--- config.mk ---
export PLATFORM = ihp-sg13g2
export DESIGN_NAME = tx_sched
export DESIGN_NICKNAME = d
export VERILOG_FILES = /design/src/rtl/measure_pkg.sv /design/src/rtl/sched_timer.sv /design/src/rtl/tx_sched.sv
export SDC_FILE = /design/constraint.sdc
export NUM_CORES = 1
export LEC_CHECK = 0
export BUFFER_PORTS_ARGS = -buffer_cell sg13g2_buf_2
export CAP_MARGIN = 10
export CORE_UTILIZATION = 57
export CTS_BUF_LIST = sg13g2_buf_8
export DETAILED_ROUTE_END_ITERATION = 8
export GPL_ROUTABILITY_DRIVEN = 0
export PLACE_DENSITY = 0.86
export SYNTH_ARGS = -nofsm -noshare
export SYNTH_HDL_FRONTEND = slang
export SYNTH_HIERARCHICAL = 1
export SYNTH_SLANG_ARGS = --single-unit
--- constraint.sdc ---
create_clock -name sys_clk -period 3.1 [get_ports sys_clk]
set_clock_uncertainty 0.15 [all_clocks]
set_input_delay 0.155 -clock sys_clk [delete_from_list [all_inputs] [get_ports sys_clk]]
set_output_delay 0.155 -clock sys_clk [all_outputs]
set_load 0.01 [all_outputs]
--- src/rtl/measure_pkg.sv ---
// Shared definitions for the port-0 measurement generator: frame type codes,
// scheduler state encoding and clock-rate constants.
package measure_pkg;

  localparam int unsigned ONE_SEC_CYCLES = 156250000;

  localparam logic [1:0] FT_ARP = 2'd0;
  localparam logic [1:0] FT_V4  = 2'd1;
  localparam logic [1:0] FT_V6  = 2'd2;

  localparam logic [47:0] MAC_BCAST = 48'hffff_ffff_ffff;

  typedef enum logic [2:0] {
    ST_IDLE     = 3'd0,
    ST_REQ_ARP  = 3'd1,
    ST_WAIT_ARP = 3'd2,
    ST_SEND     = 3'd3,
    ST_GAP      = 3'd4
  } sched_state_t;

endpackage

--- src/rtl/sched_timer.sv ---
// 32-bit loadable down-counter with a zero flag; shared by the ARP reply wait
// and the inter-frame gap, which never overlap.
module sched_timer (
  input  logic        clk,
  input  logic        rst_n,
  input  logic        i_load,
  input  logic [31:0] i_load_val,
  input  logic        i_dec,
  output logic        o_zero
);

  logic [31:0] r_count;

  always_ff @(posedge clk or negedge rst_n) begin
    if (!rst_n) begin
      r_count <= '0;
    end else if (i_load) begin
      r_count <= i_load_val;
    end else if (i_dec && (r_count != '0)) begin
      r_count <= r_count - 32'd1;
    end
  end

  assign o_zero = (r_count == '0);

endmodule

--- src/rtl/tx_sched.sv ---
// Port-0 transmit scheduler: picks the next frame (ARP / IPv4 / IPv6), runs the
// ARP resolve/retry sequence and the inter-frame gap, and owns per-frame headers.
module tx_sched
  import measure_pkg::*;
#(
  parameter int unsigned ARP_TIMEOUT = ONE_SEC_CYCLES,
  parameter int unsigned ARP_RETRIES = 3
) (
  input  logic        sys_clk,
  input  logic        sys_rst_n,
  input  logic        tx_enable,
  input  logic        tx_ipv6,
  input  logic        tx_fullroute,
  input  logic        tx_req_arp,
  input  logic [31:0] tx_inter_frame_gap,
  input  logic        arp_flush,
  input  logic        sec_oneshot,
  input  logic        arp_reply_valid,
  input  logic [47:0] arp_reply_mac,
  input  logic        frame_ack,
  input  logic        frame_done,
  output logic        frame_req,
  output logic [1:0]  frame_type,
  output logic [47:0] dst_mac,
  output logic [15:0] ipv4_id,
  output logic [23:0] full_ipv4,
  output logic        arp_resolved,
  output logic        arp_fail,
  output logic [31:0] tx_pps,
  output logic [2:0]  dbg_state
);

  // Handshake: frame_req stays high until frame_ack is sampled high in the same
  // cycle; after that the frame is owned by the generator until frame_done.
  localparam logic [31:0] ARP_LOAD    = 32'(ARP_TIMEOUT - 1);
  localparam logic [7:0]  RETRY_LIMIT = 8'(ARP_RETRIES);

  sched_state_t r_state;
  logic         r_frame_req;
  logic         r_acked;
  logic         r_arp_resolved;
  logic         r_arp_fail;
  logic         r_flush_pend;
  logic [1:0]   r_frame_type;
  logic [47:0]  r_dst_mac;
  logic [15:0]  r_ipv4_id;
  logic [23:0]  r_full_ipv4;
  logic [31:0]  r_tx_pps;
  logic [31:0]  r_frame_cnt;
  logic [7:0]   r_retry;

  logic         w_ack;
  logic         w_done_arp;
  logic         w_frame_sent;
  logic         w_gap_load;
  logic         w_tmr_load;
  logic         w_tmr_dec;
  logic         w_tmr_zero;
  logic [31:0]  w_tmr_val;
  logic [1:0]   w_send_type;

  always_comb begin
    w_ack        = r_frame_req & frame_ack;
    w_done_arp   = (r_state == ST_REQ_ARP) & r_acked & frame_done;
    w_frame_sent = (r_state == ST_SEND) & r_acked & frame_done;
    w_gap_load   = w_frame_sent & tx_enable & (tx_inter_frame_gap != '0);
    w_tmr_load   = w_done_arp | w_gap_load;
    w_tmr_val    = w_done_arp ? ARP_LOAD : (tx_inter_frame_gap - 32'd1);
    w_tmr_dec    = (r_state == ST_WAIT_ARP) | (r_state == ST_GAP);
    w_send_type  = tx_ipv6 ? FT_V6 : FT_V4;
  end

  sched_timer u_timer (
    .clk        (sys_clk),
    .rst_n      (sys_rst_n),
    .i_load     (w_tmr_load),
    .i_load_val (w_tmr_val),
    .i_dec      (w_tmr_dec),
    .o_zero     (w_tmr_zero)
  );

  always_ff @(posedge sys_clk or negedge sys_rst_n) begin
    if (!sys_rst_n) begin
      r_state        <= ST_IDLE;
      r_frame_req    <= 1'b0;
      r_acked        <= 1'b0;
      r_arp_resolved <= 1'b0;
      r_arp_fail     <= 1'b0;
      r_flush_pend   <= 1'b0;
      r_frame_type   <= FT_ARP;
      r_dst_mac      <= MAC_BCAST;
      r_ipv4_id      <= '0;
      r_full_ipv4    <= '0;
      r_tx_pps       <= '0;
      r_frame_cnt    <= '0;
      r_retry        <= '0;
    end else begin
      // A pending request keeps its MAC; the broadcast reload waits for the ack.
      if ((arp_flush || r_flush_pend) && (r_state != ST_WAIT_ARP)) begin
        r_arp_resolved <= 1'b0;
        if (r_frame_req) begin
          r_flush_pend <= 1'b1;
        end else begin
          r_dst_mac    <= MAC_BCAST;
          r_flush_pend <= 1'b0;
        end
      end

      if (sec_oneshot) begin
        r_tx_pps    <= r_frame_cnt;
        r_frame_cnt <= w_frame_sent ? 32'd1 : 32'd0;
      end else if (w_frame_sent && (r_frame_cnt != '1)) begin
        r_frame_cnt <= r_frame_cnt + 32'd1;
      end

      case (r_state)
        ST_IDLE: begin
          r_frame_req <= 1'b0;
          r_acked     <= 1'b0;
          if (!tx_enable) begin
            r_arp_fail <= 1'b0;
            r_retry    <= '0;
          end else if (!r_arp_fail) begin
            r_frame_req <= 1'b1;
            if (tx_req_arp && !tx_ipv6 && !r_arp_resolved) begin
              r_state      <= ST_REQ_ARP;
              r_frame_type <= FT_ARP;
            end else begin
              r_state      <= ST_SEND;
              r_frame_type <= w_send_type;
            end
          end
        end

        ST_REQ_ARP: begin
          if (!r_acked) begin
            if (w_ack) begin
              r_frame_req <= 1'b0;
              r_acked     <= 1'b1;
            end else if (!tx_enable) begin
              r_frame_req <= 1'b0;
              r_state     <= ST_IDLE;
            end
          end else if (frame_done) begin
            r_acked <= 1'b0;
            r_state <= ST_WAIT_ARP;
          end
        end

        ST_WAIT_ARP: begin
          if (arp_reply_valid) begin
            r_dst_mac      <= arp_reply_mac;
            r_arp_resolved <= 1'b1;
            r_retry        <= '0;
            r_state        <= ST_SEND;
            r_frame_type   <= w_send_type;
            r_frame_req    <= 1'b1;
          end else if (w_tmr_zero) begin
            r_retry <= r_retry + 8'd1;
            if ((r_retry + 8'd1) == RETRY_LIMIT) begin
              r_arp_fail <= 1'b1;
              r_state    <= ST_IDLE;
            end else begin
              r_state      <= ST_REQ_ARP;
              r_frame_type <= FT_ARP;
              r_frame_req  <= 1'b1;
            end
          end
        end

        ST_SEND: begin
          if (!r_acked) begin
            if (w_ack) begin
              r_frame_req <= 1'b0;
              r_acked     <= 1'b1;
            end else if (!tx_enable) begin
              r_frame_req <= 1'b0;
              r_state     <= ST_IDLE;
            end
          end else if (frame_done) begin
            r_acked <= 1'b0;
            if (r_frame_type == FT_V4) begin
              r_ipv4_id <= r_ipv4_id + 16'd1;
              if (tx_fullroute) r_full_ipv4 <= r_full_ipv4 + 24'd1;
            end
            if (!tx_enable) begin
              r_state <= ST_IDLE;
            end else if (tx_inter_frame_gap == '0) begin
              r_frame_type <= w_send_type;
              r_frame_req  <= 1'b1;
            end else begin
              r_state <= ST_GAP;
            end
          end
        end

        ST_GAP: begin
          if (!tx_enable) begin
            r_state <= ST_IDLE;
          end else if (w_tmr_zero) begin
            r_state      <= ST_SEND;
            r_frame_type <= w_send_type;
            r_frame_req  <= 1'b1;
          end
        end

        default: begin
          r_state     <= ST_IDLE;
          r_frame_req <= 1'b0;
          r_acked     <= 1'b0;
        end
      endcase
    end
  end

  assign frame_req    = r_frame_req;
  assign frame_type   = r_frame_type;
  assign dst_mac      = r_dst_mac;
  assign ipv4_id      = r_ipv4_id;
  assign full_ipv4    = r_full_ipv4;
  assign arp_resolved = r_arp_resolved;
  assign arp_fail     = r_arp_fail;
  assign tx_pps       = r_tx_pps;
  assign dbg_state    = r_state;

endmodule

==> results.json, run 1 <==
{
  "power.share.switching": 0.259,
  "clockPowerShare": 0.191,
  "cts_tree": "done",
  "final.min_clock_period_ns": 2.33,
  "syn_inst": 1151,
  "drt-total-wl_mm": 44.7,
  "ir_drop_mv": 12.5,
  "syn_area_mm2": 0.0191,
  "drive_gt1_frac": 0.182,
  "cts_setup_buffers": 0,
  "crit_arrival_ns": 2.32,
  "grt_pass1_wl_mm": 67.9,
  "die_x_um": 218,
  "crit_fanout": 8,
  "seqPwrFrac": 0.588,
  "cts_resized": 0,
  "core-area_mm2": 0.0332,
  "crit_family": "simple AND/OR/NAND/NOR gates",
  "hold_viol": 0,
  "area_growth_syn_to_layout_pct": 19.1,
  "start_util": 0.577,
  "setup_viol": 0,
  "first_pass_iters": 5,
  "hp-class": "primary input to register",
  "drc": 0,
  "ys_ff_latch": 202,
  "cts-htree-levels": 2,
  "clkTransAtPathRegs_ns": 0.03,
  "power_switching_w": 0.00198,
  "grt_use_total": 0.120,
  "vias_per_cell": 6.60,
  "endpoint": "u_timer/r_count[2]",
  "synth.top_cell.area_share": 0.517,
  "rsz0062_at_grt": "false",
  "synthFlopType": "dfrbpq_1",
  "ant_nets": 0,
  "cts_buffers": 31,
  "period_share": 0.750,
  "p_comb_frac": 0.221,
  "hold_start": "tx_inter_frame_gap[23]",
  "cts-root-buf": "buf_8",
  "crit_path_start_kind": "register",
  "seq_area_frac_synth": 0.517,
  "cts_buffer_depth": 3,
  "r2r_end": "u_timer/r_count[2]",
  "antenna_found_initial": 0,
  "slowest_delay_ns": 0.31,
  "fanout_violations": 0,
  "slew_headroom": 0.717,
  "synth_commonest_cells": "202 x dfrbpq_1, 113 x nand2_1, 107 x o21ai_1",
  "crit_cells": 10,
  "fmax_ghz": 0.430,
  "maxCapViolCount": 0,
  "grt_pass1_vias": 9555,
  "diodes": 0,
  "critical_path.most_common_cell": "buf_1",
  "hold_slack_ns": 0.0293,
  "pwr_density_cell_mw_per_mm2": 335,
  "crit_slowest_cell": "nand3b_1",
  "r2r_start": "dbg_state[0]",
  "cp-end-kind": "register",
  "rrSetupSlack_ns": 0.77,
  "rr_worst_depth": 10,
  "nNetsFinal": 1561,
  "io_buffers": 218,
  "yosysTopAreaCell": "dfrbpq_1",
  "final_util": 0.687,
  "cts_num_sinks": 202,
  "yosysWarnings": 4,
  "vias": 9712,
  "avgSynthCellArea_um2": 16.6,
  "critPathBufInv": 3,
  "setup.worst_path.start": "dbg_state[0]",
  "syn_nets": 1242,
  "status": "finished clean",
  "synth_area_leaders": "dfrbpq_1 52%, o21ai_1 5.1%, nand2_1 4.3%",
  "dp_hpwl_mm": 29.8,
  "tns_ns": 0,
  "grt_max_degree": 9,
  "taps": 0,
  "crit_type": "register to register",
  "overflow": 0,
  "first_iter_violations": 584,
  "path_cells": "nand3b_1 -> nor3_1 -> nand2_1 -> o21ai_1 -> buf_1 -> buf_1 -> buf_1 -> nor2b_1 -> a22oi_1 -> nand3_1",
  "ios": 219,
  "synthDistinctLibCells": 34,
  "p_int_w": 0.00567,
  "fp.dieH_um": 218,
  "leakagePower_nw": 817,
  "clock_latency_ns": 0.27,
  "worst_slew_pin_slew_ns": 0.709,
  "fp-row-count": 48,
  "slew_viol_final": 0,
  "cp.required_ns": 3.10,
  "wl_per_cell_um": 30.4,
  "dieArea_mm2": 0.0476,
  "yosysMostFrequentCell": "dfrbpq_1"
}
## state kept, by name (all words and copies together), names as in the netlist
signal           count
dst_mac             48
r_frame_cnt         32
tx_pps              32
u_timer/r_count     32
full_ipv4           24
ipv4_id             16
r_retry              8
dbg_state            3
frame_type           2
arp_fail             1
arp_resolved         1
frame_req            1
r_acked              1
r_flush_pend         1
## worst register-to-register path, stage by stage, from the launching register on
cell and delay [ns]:
dfrbpq_1 0.27, nand3b_1 0.31, nor3_1 0.30, nand2_1 0.13, o21ai_1 0.22, buf_1 0.17, buf_1 0.17, buf_1 0.19
nor2b_1 0.09, a22oi_1 0.10, nand3_1 0.11
## through the flow
stage	area, um2	total power (W)	setup WS [ns]	cells
2_1_floorplan	19100	0.00540	0.844	1151
6_report	22800	0.00765	0.775	1471
5_1_grt	22800	0.00791	0.535	1471
3_3_place_gp	21100	0.00593	0.886	1384
3_5_place_dp	21100	0.00601	0.815	1384
4_1_cts	22800	0.00750	0.794	1471
## placed cells by master (no fill, tap or decap), types with 38 or more instances in the layout
cell | synthesis | routed
buf_1 | 61 | 94
nand3_1 | 66 | 66
inv_1 | 82 | 82
nor3_1 | 40 | 40
a21oi_1 | 38 | 38
nor2_1 | 80 | 80
dlygate4sd3_1 | 0 | 53
xor2_1 | 38 | 38
nand2_1 | 113 | 113
dfrbpq_1 | 202 | 202
xnor2_1 | 49 | 49
o21ai_1 | 107 | 107
buf_2 | 12 | 218
## worst min path at each step
stage / endpoint / cells past startpoint
3_5_place_dp: full_ipv4[23] / 1
5_1_grt: u_timer/r_count[25] / 5
6_report: u_timer/r_count[23] / 5
3_3_place_gp: ipv4_id[15] / 1
4_1_cts: u_timer/r_count[25] / 5
2_1_floorplan: dst_mac[0] / 1
## layout make-up
cell class | instances | area (um2)
clock buffer | 33 | 778
timing repair buffer | 365 | 3530
fill | 1434 | 10400
sequential | 202 | 9900
clock inverter | 1 | 18.1
inverter | 83 | 454
multi-input combinational | 787 | 8130
## cells by family after synthesis
kind of cell    synth area share
mux                       0.0351
xor+xnor                  0.0660
simple gates               0.236
flops                      0.517
buf+inv                   0.0585
compound gates            0.0881
## routing by layer
layer	vias up	wire (um)	GRT usage
Metal1	4719	-	-
Metal2	4547	21900	0.295
Metal3	428	19800	0.185
Metal4	18	2800	0.0131
Metal5	-	150	0.000803
## power by group through the flow
| stage | clock network (W) | registers (W) | logic [W] |
|---|---|---|---|
| floorplan | 0 | 0.00443 | 0.000971 |
| global placement | 0 | 0.00447 | 0.00146 |
| detailed placement | 0 | 0.00450 | 0.00151 |
| CTS | 0.00145 | 0.00447 | 0.00158 |
| global route | 0.00155 | 0.00453 | 0.00183 |
| finish | 0.00146 | 0.00450 | 0.00169 |
## what timing repair did
action / CTS / global route
hold buffers: 53 / 0
setup endpoints to repair: 0 / 0
endpoints found under the hold margin: 58 / 0
(Power assumes the default switching activity.)
==> inputs of run 2 (changes only) <==
Settings changed: ABC_AREA set to 1, CORE_UTILIZATION 57 to 52, PLACE_DENSITY 0.86 to 0.83.
Clock period 3.1 ns to 2 ns, I/O delays scaled along.
==> results.json, run 2 <==
{
  "hold_viol": 0,
  "grt_max_degree": 9,
  "dieArea_mm2": 0.0522,
  "synth_area_leaders": "dfrbpq_1 51%, nand2_1 6.4%, nand3_1 6.1%",
  "violations": "negative setup slack",
  "cp.required_ns": 2.00,
  "final_common_cell": "buf_1",
  "drt-total-wl_mm": 55.0,
  "period_share": 1.63,
  "cts_tree": "done",
  "dp_hpwl_mm": 32.8,
  "vias": 12100,
  "ir_drop_mv": 11.4,
  "die_x_um": 229,
  "worst_slew_pin_slew_ns": 0.347,
  "nFillCells": 1450,
  "final.min_clock_period_ns": 3.25,
  "hp-class": "primary input to register",
  "synth.top_cell.area_share": 0.508,
  "area_growth_syn_to_layout_pct": 40.2,
  "setup_ws_ns": -1.25,
  "avgSynthCellArea_um2": 15.1,
  "core-area_mm2": 0.0365,
  "r2r_end": "r_frame_cnt[2]",
  "leakagePower_nw": 812,
  "grt_use_total": 0.131,
  "synth_commonest_cells": "202 x dfrbpq_1, 190 x inv_1, 173 x nand2_1",
  "syn_area_mm2": 0.0195,
  "cp-end-kind": "register",
  "diodes": 0,
  "fp-row-count": 50,
  "pre_cts_ws_ns": -1.08,
  "setup_viol": 88,
  "crit_type": "register to register",
  "taps": 0,
  "clkTransAtPathRegs_ns": 0.03,
  "largest_register_ffs": 48,
  "power_switching_w": 0.00366,
  "power.share.switching": 0.276,
  "cts-htree-levels": 2,
  "pwr_density_cell_mw_per_mm2": 485,
  "fanout_violations": 0,
  "synthFlopType": "dfrbpq_1",
  "critical_path.most_common_cell": "buf_1",
  "cts_num_sinks": 202,
  "crit_slowest_cell": "nor3_1",
  "nNetsFinal": 2091,
  "vias_per_cell": 6.05,
  "crit_arrival_ns": 3.25,
  "setup.worst_path.start": "r_frame_cnt[1]",
  "rsz0062_at_grt": "true",
  "first_iter_violations": 1097,
  "r2r_start": "r_frame_cnt[1]",
  "seq_area_frac_synth": 0.508,
  "ant_nets": 0,
  "rr_worst_depth": 36,
  "cts_buffers": 31,
  "slowest_delay_ns": 0.22,
  "p_int_w": 0.00959,
  "crit_fanout": 2,
  "ios": 219,
  "slew_viol_final": 0,
  "clock_latency_ns": 0.27,
  "cts_buffer_depth": 3,
  "tns_ns": -63.50,
  "syn_nets": 1383,
  "ys_ff_latch": 202,
  "yosysWarnings": 4,
  "drc": 0,
  "grt_pass1_wl_mm": 80.8,
  "syn_inst": 1292,
  "start_util": 0.534,
  "endpoint": "r_frame_cnt[2]",
  "status": "complete, but fails checks",
  "seqPwrFrac": 0.531,
  "wl_per_cell_um": 27.5,
  "fp.dieH_um": 229,
  "io_buffers": 218,
  "synthDistinctLibCells": 31,
  "maxCapViolCount": 0,
  "yosysTopAreaCell": "dfrbpq_1",
  "antenna_found_initial": 0,
  "fmax_ghz": 0.308,
  "drive_gt1_frac": 0.263,
  "slew_headroom": 0.862,
  "cts-root-buf": "buf_8",
  "yosysMostFrequentCell": "dfrbpq_1",
  "grt_pass1_vias": 11800,
  "clockPowerShare": 0.172,
  "rrSetupSlack_ns": -1.25,
  "first_pass_iters": 5,
  "p_comb_frac": 0.297,
  "overflow": 0,
  "crit_path_start_kind": "register",
  "final_cell_mix": "372 x buf_1, 259 x buf_2, 196 x dfrbpq_1, 177 x inv_1, 130 x nand3_1"
}
run 2: routing by layer:
| layer | track usage | routed length [um] | vias to the layer above |
|---|---|---|---|
| Metal5 | 0 | 12 | - |
| Metal4 | 0.0163 | 4670 | 3 |
| Metal3 | 0.189 | 22500 | 693 |
| Metal2 | 0.333 | 27800 | 5656 |
| Metal1 | - | - | 5761 |
run 2: how the worst min path moves through the flow:
stage / start / to / slack (ns) / cells past startpoint
2_1_floorplan: arp_reply_mac[0] / dst_mac[0] / 0.03 / 1
3_3_place_gp: arp_reply_mac[23] / dst_mac[23] / 0.09 / 2
3_5_place_dp: arp_reply_mac[22] / dst_mac[22] / 0.09 / 2
4_1_cts: tx_enable / dbg_state[2] / 0.005 / 4
5_1_grt: tx_enable / dbg_state[2] / 0.02 / 4
6_report: tx_enable / dbg_state[2] / 0.02 / 4
run 2: worst max-delay path: cells and delay by family, from the launching register on:
kind / cells / cell delay, ns
buffers and inverters: 32 / 2.33
AND/OR/NAND/NOR: 4 / 0.46
flip-flops: 1 / 0.19
run 2: layout make-up:
cell class	count	area (um2)	area share
repair buffers	726	7170	0.263
inverters	193	1100	0.0402
clock inverters	1	18.1	0.000664
multi-input cells	846	8340	0.305
clock buffers	33	778	0.0285
flip-flops and latches	202	9910	0.363
run 2: logic make-up after synthesis:
group,after synthesis,synth area share
AND/OR/NAND/NOR,594,0.265
buffers and inverters,244,0.0846
flip-flops,202,0.508
AO/OA/AOI/OAI,176,0.0823
XOR/XNOR,57,0.0425
multiplexers,19,0.0177
run 2: timing repair:
action,4_1_cts,5_1_grt
resized for setup,76,114
pin swaps,39,61
endpoints found under the setup margin,81,121
endpoints found under the hold margin,63,0
setup buffers,189,108
hold buffers,56,0
run 2: stage by stage:
step	utilization	power, W	hold WS [ns]	instances	area (um2)
after global routing	0.749	0.0137	0.0185	2001	27300
after detailed placement	0.634	0.0100	0.0939	1724	23100
after CTS	0.732	0.0127	0.00478	1988	26700
after global placement	0.634	0.00990	0.0927	1724	23100
final	0.749	0.0132	0.0203	2001	27300
after floorplan	-	0.00884	0.0317	1292	19800
run 2: power groups by stage:
stage          combinational [W]  clock (W)  sequential [W]
6_report                 0.00393    0.00228         0.00703
4_1_cts                  0.00351    0.00224         0.00697
2_1_floorplan            0.00186          0         0.00698
5_1_grt                  0.00424    0.00242         0.00708
3_5_place_dp             0.00301          0         0.00702
3_3_place_gp             0.00291          0         0.00699
==> inputs of run 3 (changes only) <==
Settings changed: CORE_UTILIZATION 52 to 45, PLACE_DENSITY 0.83 to 0.71.
Clock period 2 ns to 3.5 ns, I/O delays scaled along.
==> results.json, run 3 (same netlist as run 2, synthesis figures left out) <==
{
  "cts_tree": "done",
  "cts_buffers": 31,
  "post_dp_cell_area_mm2": 0.0217,
  "ant_nets": 0,
  "fmax_ghz": 0.302,
  "finalPower_w": 0.00694,
  "start_util": 0.460,
  "diodes": 0,
  "nNetsFinal": 1769,
  "tns_ns": 0,
  "antenna_found_initial": 0,
  "dr_wl_metal3_mm": 18.8,
  "pre_cts_ws_ns": -0.137,
  "maxCapViolCount": 0,
  "placed_cells": 1576,
  "drc": 0,
  "drt-total-wl_mm": 41.6,
  "fin_cells": 1680,
  "rsz0062_at_grt": "true",
  "area_growth_syn_to_layout_pct": 20.9,
  "cts_num_sinks": 202,
  "ios": 219,
  "clock_latency_ns": 0.28,
  "slew_viol_final": 0,
  "cp.required_ns": 3.50,
  "first_pass_iters": 5,
  "hold_viol": 0,
  "worst_slew_pin_slew_ns": 0.295,
  "wl_per_cell_um": 24.7,
  "core-area_mm2": 0.0423,
  "vias_per_cell": 5.82,
  "status": "finished clean",
  "crit_path_start_kind": "register",
  "wl_metal2_mm": 22.0,
  "setup_ws_ns": 0.194,
  "crit_fanout": 7,
  "final_common_cell": "buf_2",
  "first_iter_violations": 573,
  "period_share": 0.945,
  "crit_type": "register to register",
  "cts-root-buf": "buf_8",
  "setup_viol": 0,
  "grt_max_degree": 9,
  "nFillCells": 2283,
  "wl_metal4_um": 757,
  "overflow": 0,
  "cts_buffer_depth": 3,
  "rrSetupSlack_ns": 0.19,
  "pwr_density_cell_mw_per_mm2": 295,
  "top_layer_used": "Metal4",
  "clkTransAtPathRegs_ns": 0.03,
  "slew_headroom": 0.882,
  "finish.instance_area_mm2": 0.0236,
  "grt_pass1_vias": 9881,
  "cts-htree-levels": 2,
  "crit_arrival_ns": 3.31,
  "ir_drop_mv": 28.2,
  "hp-class": "primary input to register",
  "fp.dieH_um": 243,
  "vias": 9777,
  "largest_register_ffs": 48,
  "final.min_clock_period_ns": 3.31,
  "io_buffers": 218,
  "leakagePower_nw": 1310,
  "cp-end-kind": "register",
  "grt_use_total": 0.0900,
  "fanout_violations": 0,
  "grt_pass1_wl_mm": 64.4,
  "fp-row-count": 54,
  "dieArea_mm2": 0.0591,
  "final_cell_mix": "228 x buf_2, 202 x dfrbpq_1, 191 x inv_1, 173 x nand2_1, 130 x nand3_1",
  "drive_gt1_frac": 0.205,
  "dp_hpwl_mm": 30.9,
  "die_x_um": 243,
  "taps": 0
}
-- run 3: path summary, 6_finish.rpt --
path                                  end  cells after the start            from
max reg2reg                r_frame_cnt[3]                     20  r_frame_cnt[0]
max                        r_frame_cnt[3]                     20  r_frame_cnt[0]
max in group asynchronous     dst_mac[18]                      7       sys_rst_n
min                               r_acked                      4      frame_done
min reg2reg                   ipv4_id[11]                      1     ipv4_id[11]
min in group asynchronous   full_ipv4[21]                      2       sys_rst_n
-- run 3: per-layer routing --
metal / up-vias / GRT usage
Metal4: 0 / 0.00177
Metal2: 4503 / 0.221
Metal3: 157 / 0.144
Metal5: - / 0
Metal1: 5117 / -
-- run 3: area by class of cell --
class / count / area (um2) / area share
multi-input cells: 846 / 7960 / 0.338
inverters: 193 / 1060 / 0.0451
flip-flops and latches: 202 / 9900 / 0.420
clock buffers: 33 / 778 / 0.0330
repair buffers: 404 / 3840 / 0.163
clock inverters: 2 / 16.3 / 0.000693
-- run 3: repair_timing --
action                     CTS  global route
resized for setup            0             9
setup endpoints to repair   22            33
setup buffers                4            11
hold buffers                54             0
gates cloned                 0             0
pin swaps                    5             6
hold endpoints to repair    56             0
-- run 3: per-stage QoR --
stage,hold slack [ns],utilization
3_5_place_dp,0.119,0.513
4_1_cts,0.0101,0.554
5_1_grt,0.0160,0.557
2_1_floorplan,0.107,-
3_3_place_gp,0.116,0.513
6_report,0.0280,0.557
-- run 3: critical path: stages (launching register included) --
cell,delay (ns)
dfrbpq_1,0.24
nand3_1,0.13
nor2b_2,0.11
nand4_1,0.22
nor3_2,0.18
nand4_1,0.19
nor3_2,0.15
nand4_1,0.19
nor3_2,0.19
nand4_1,0.13
buf_2,0.12
nor3_2,0.14
nand4_1,0.14
buf_2,0.11
nor3_2,0.09
nand4_1,0.16
nand2_2,0.11
nand2_2,0.14
buf_1,0.20
nand2_2,0.06
nand2_2,0.04
-- run 3: where the power goes --
group	switching [W]	total, W	internal, W
combinational	0.00101	0.00165	0.000642
clock	0.000584	0.00128	0.000698
sequential	0.000212	0.00401	0.00379
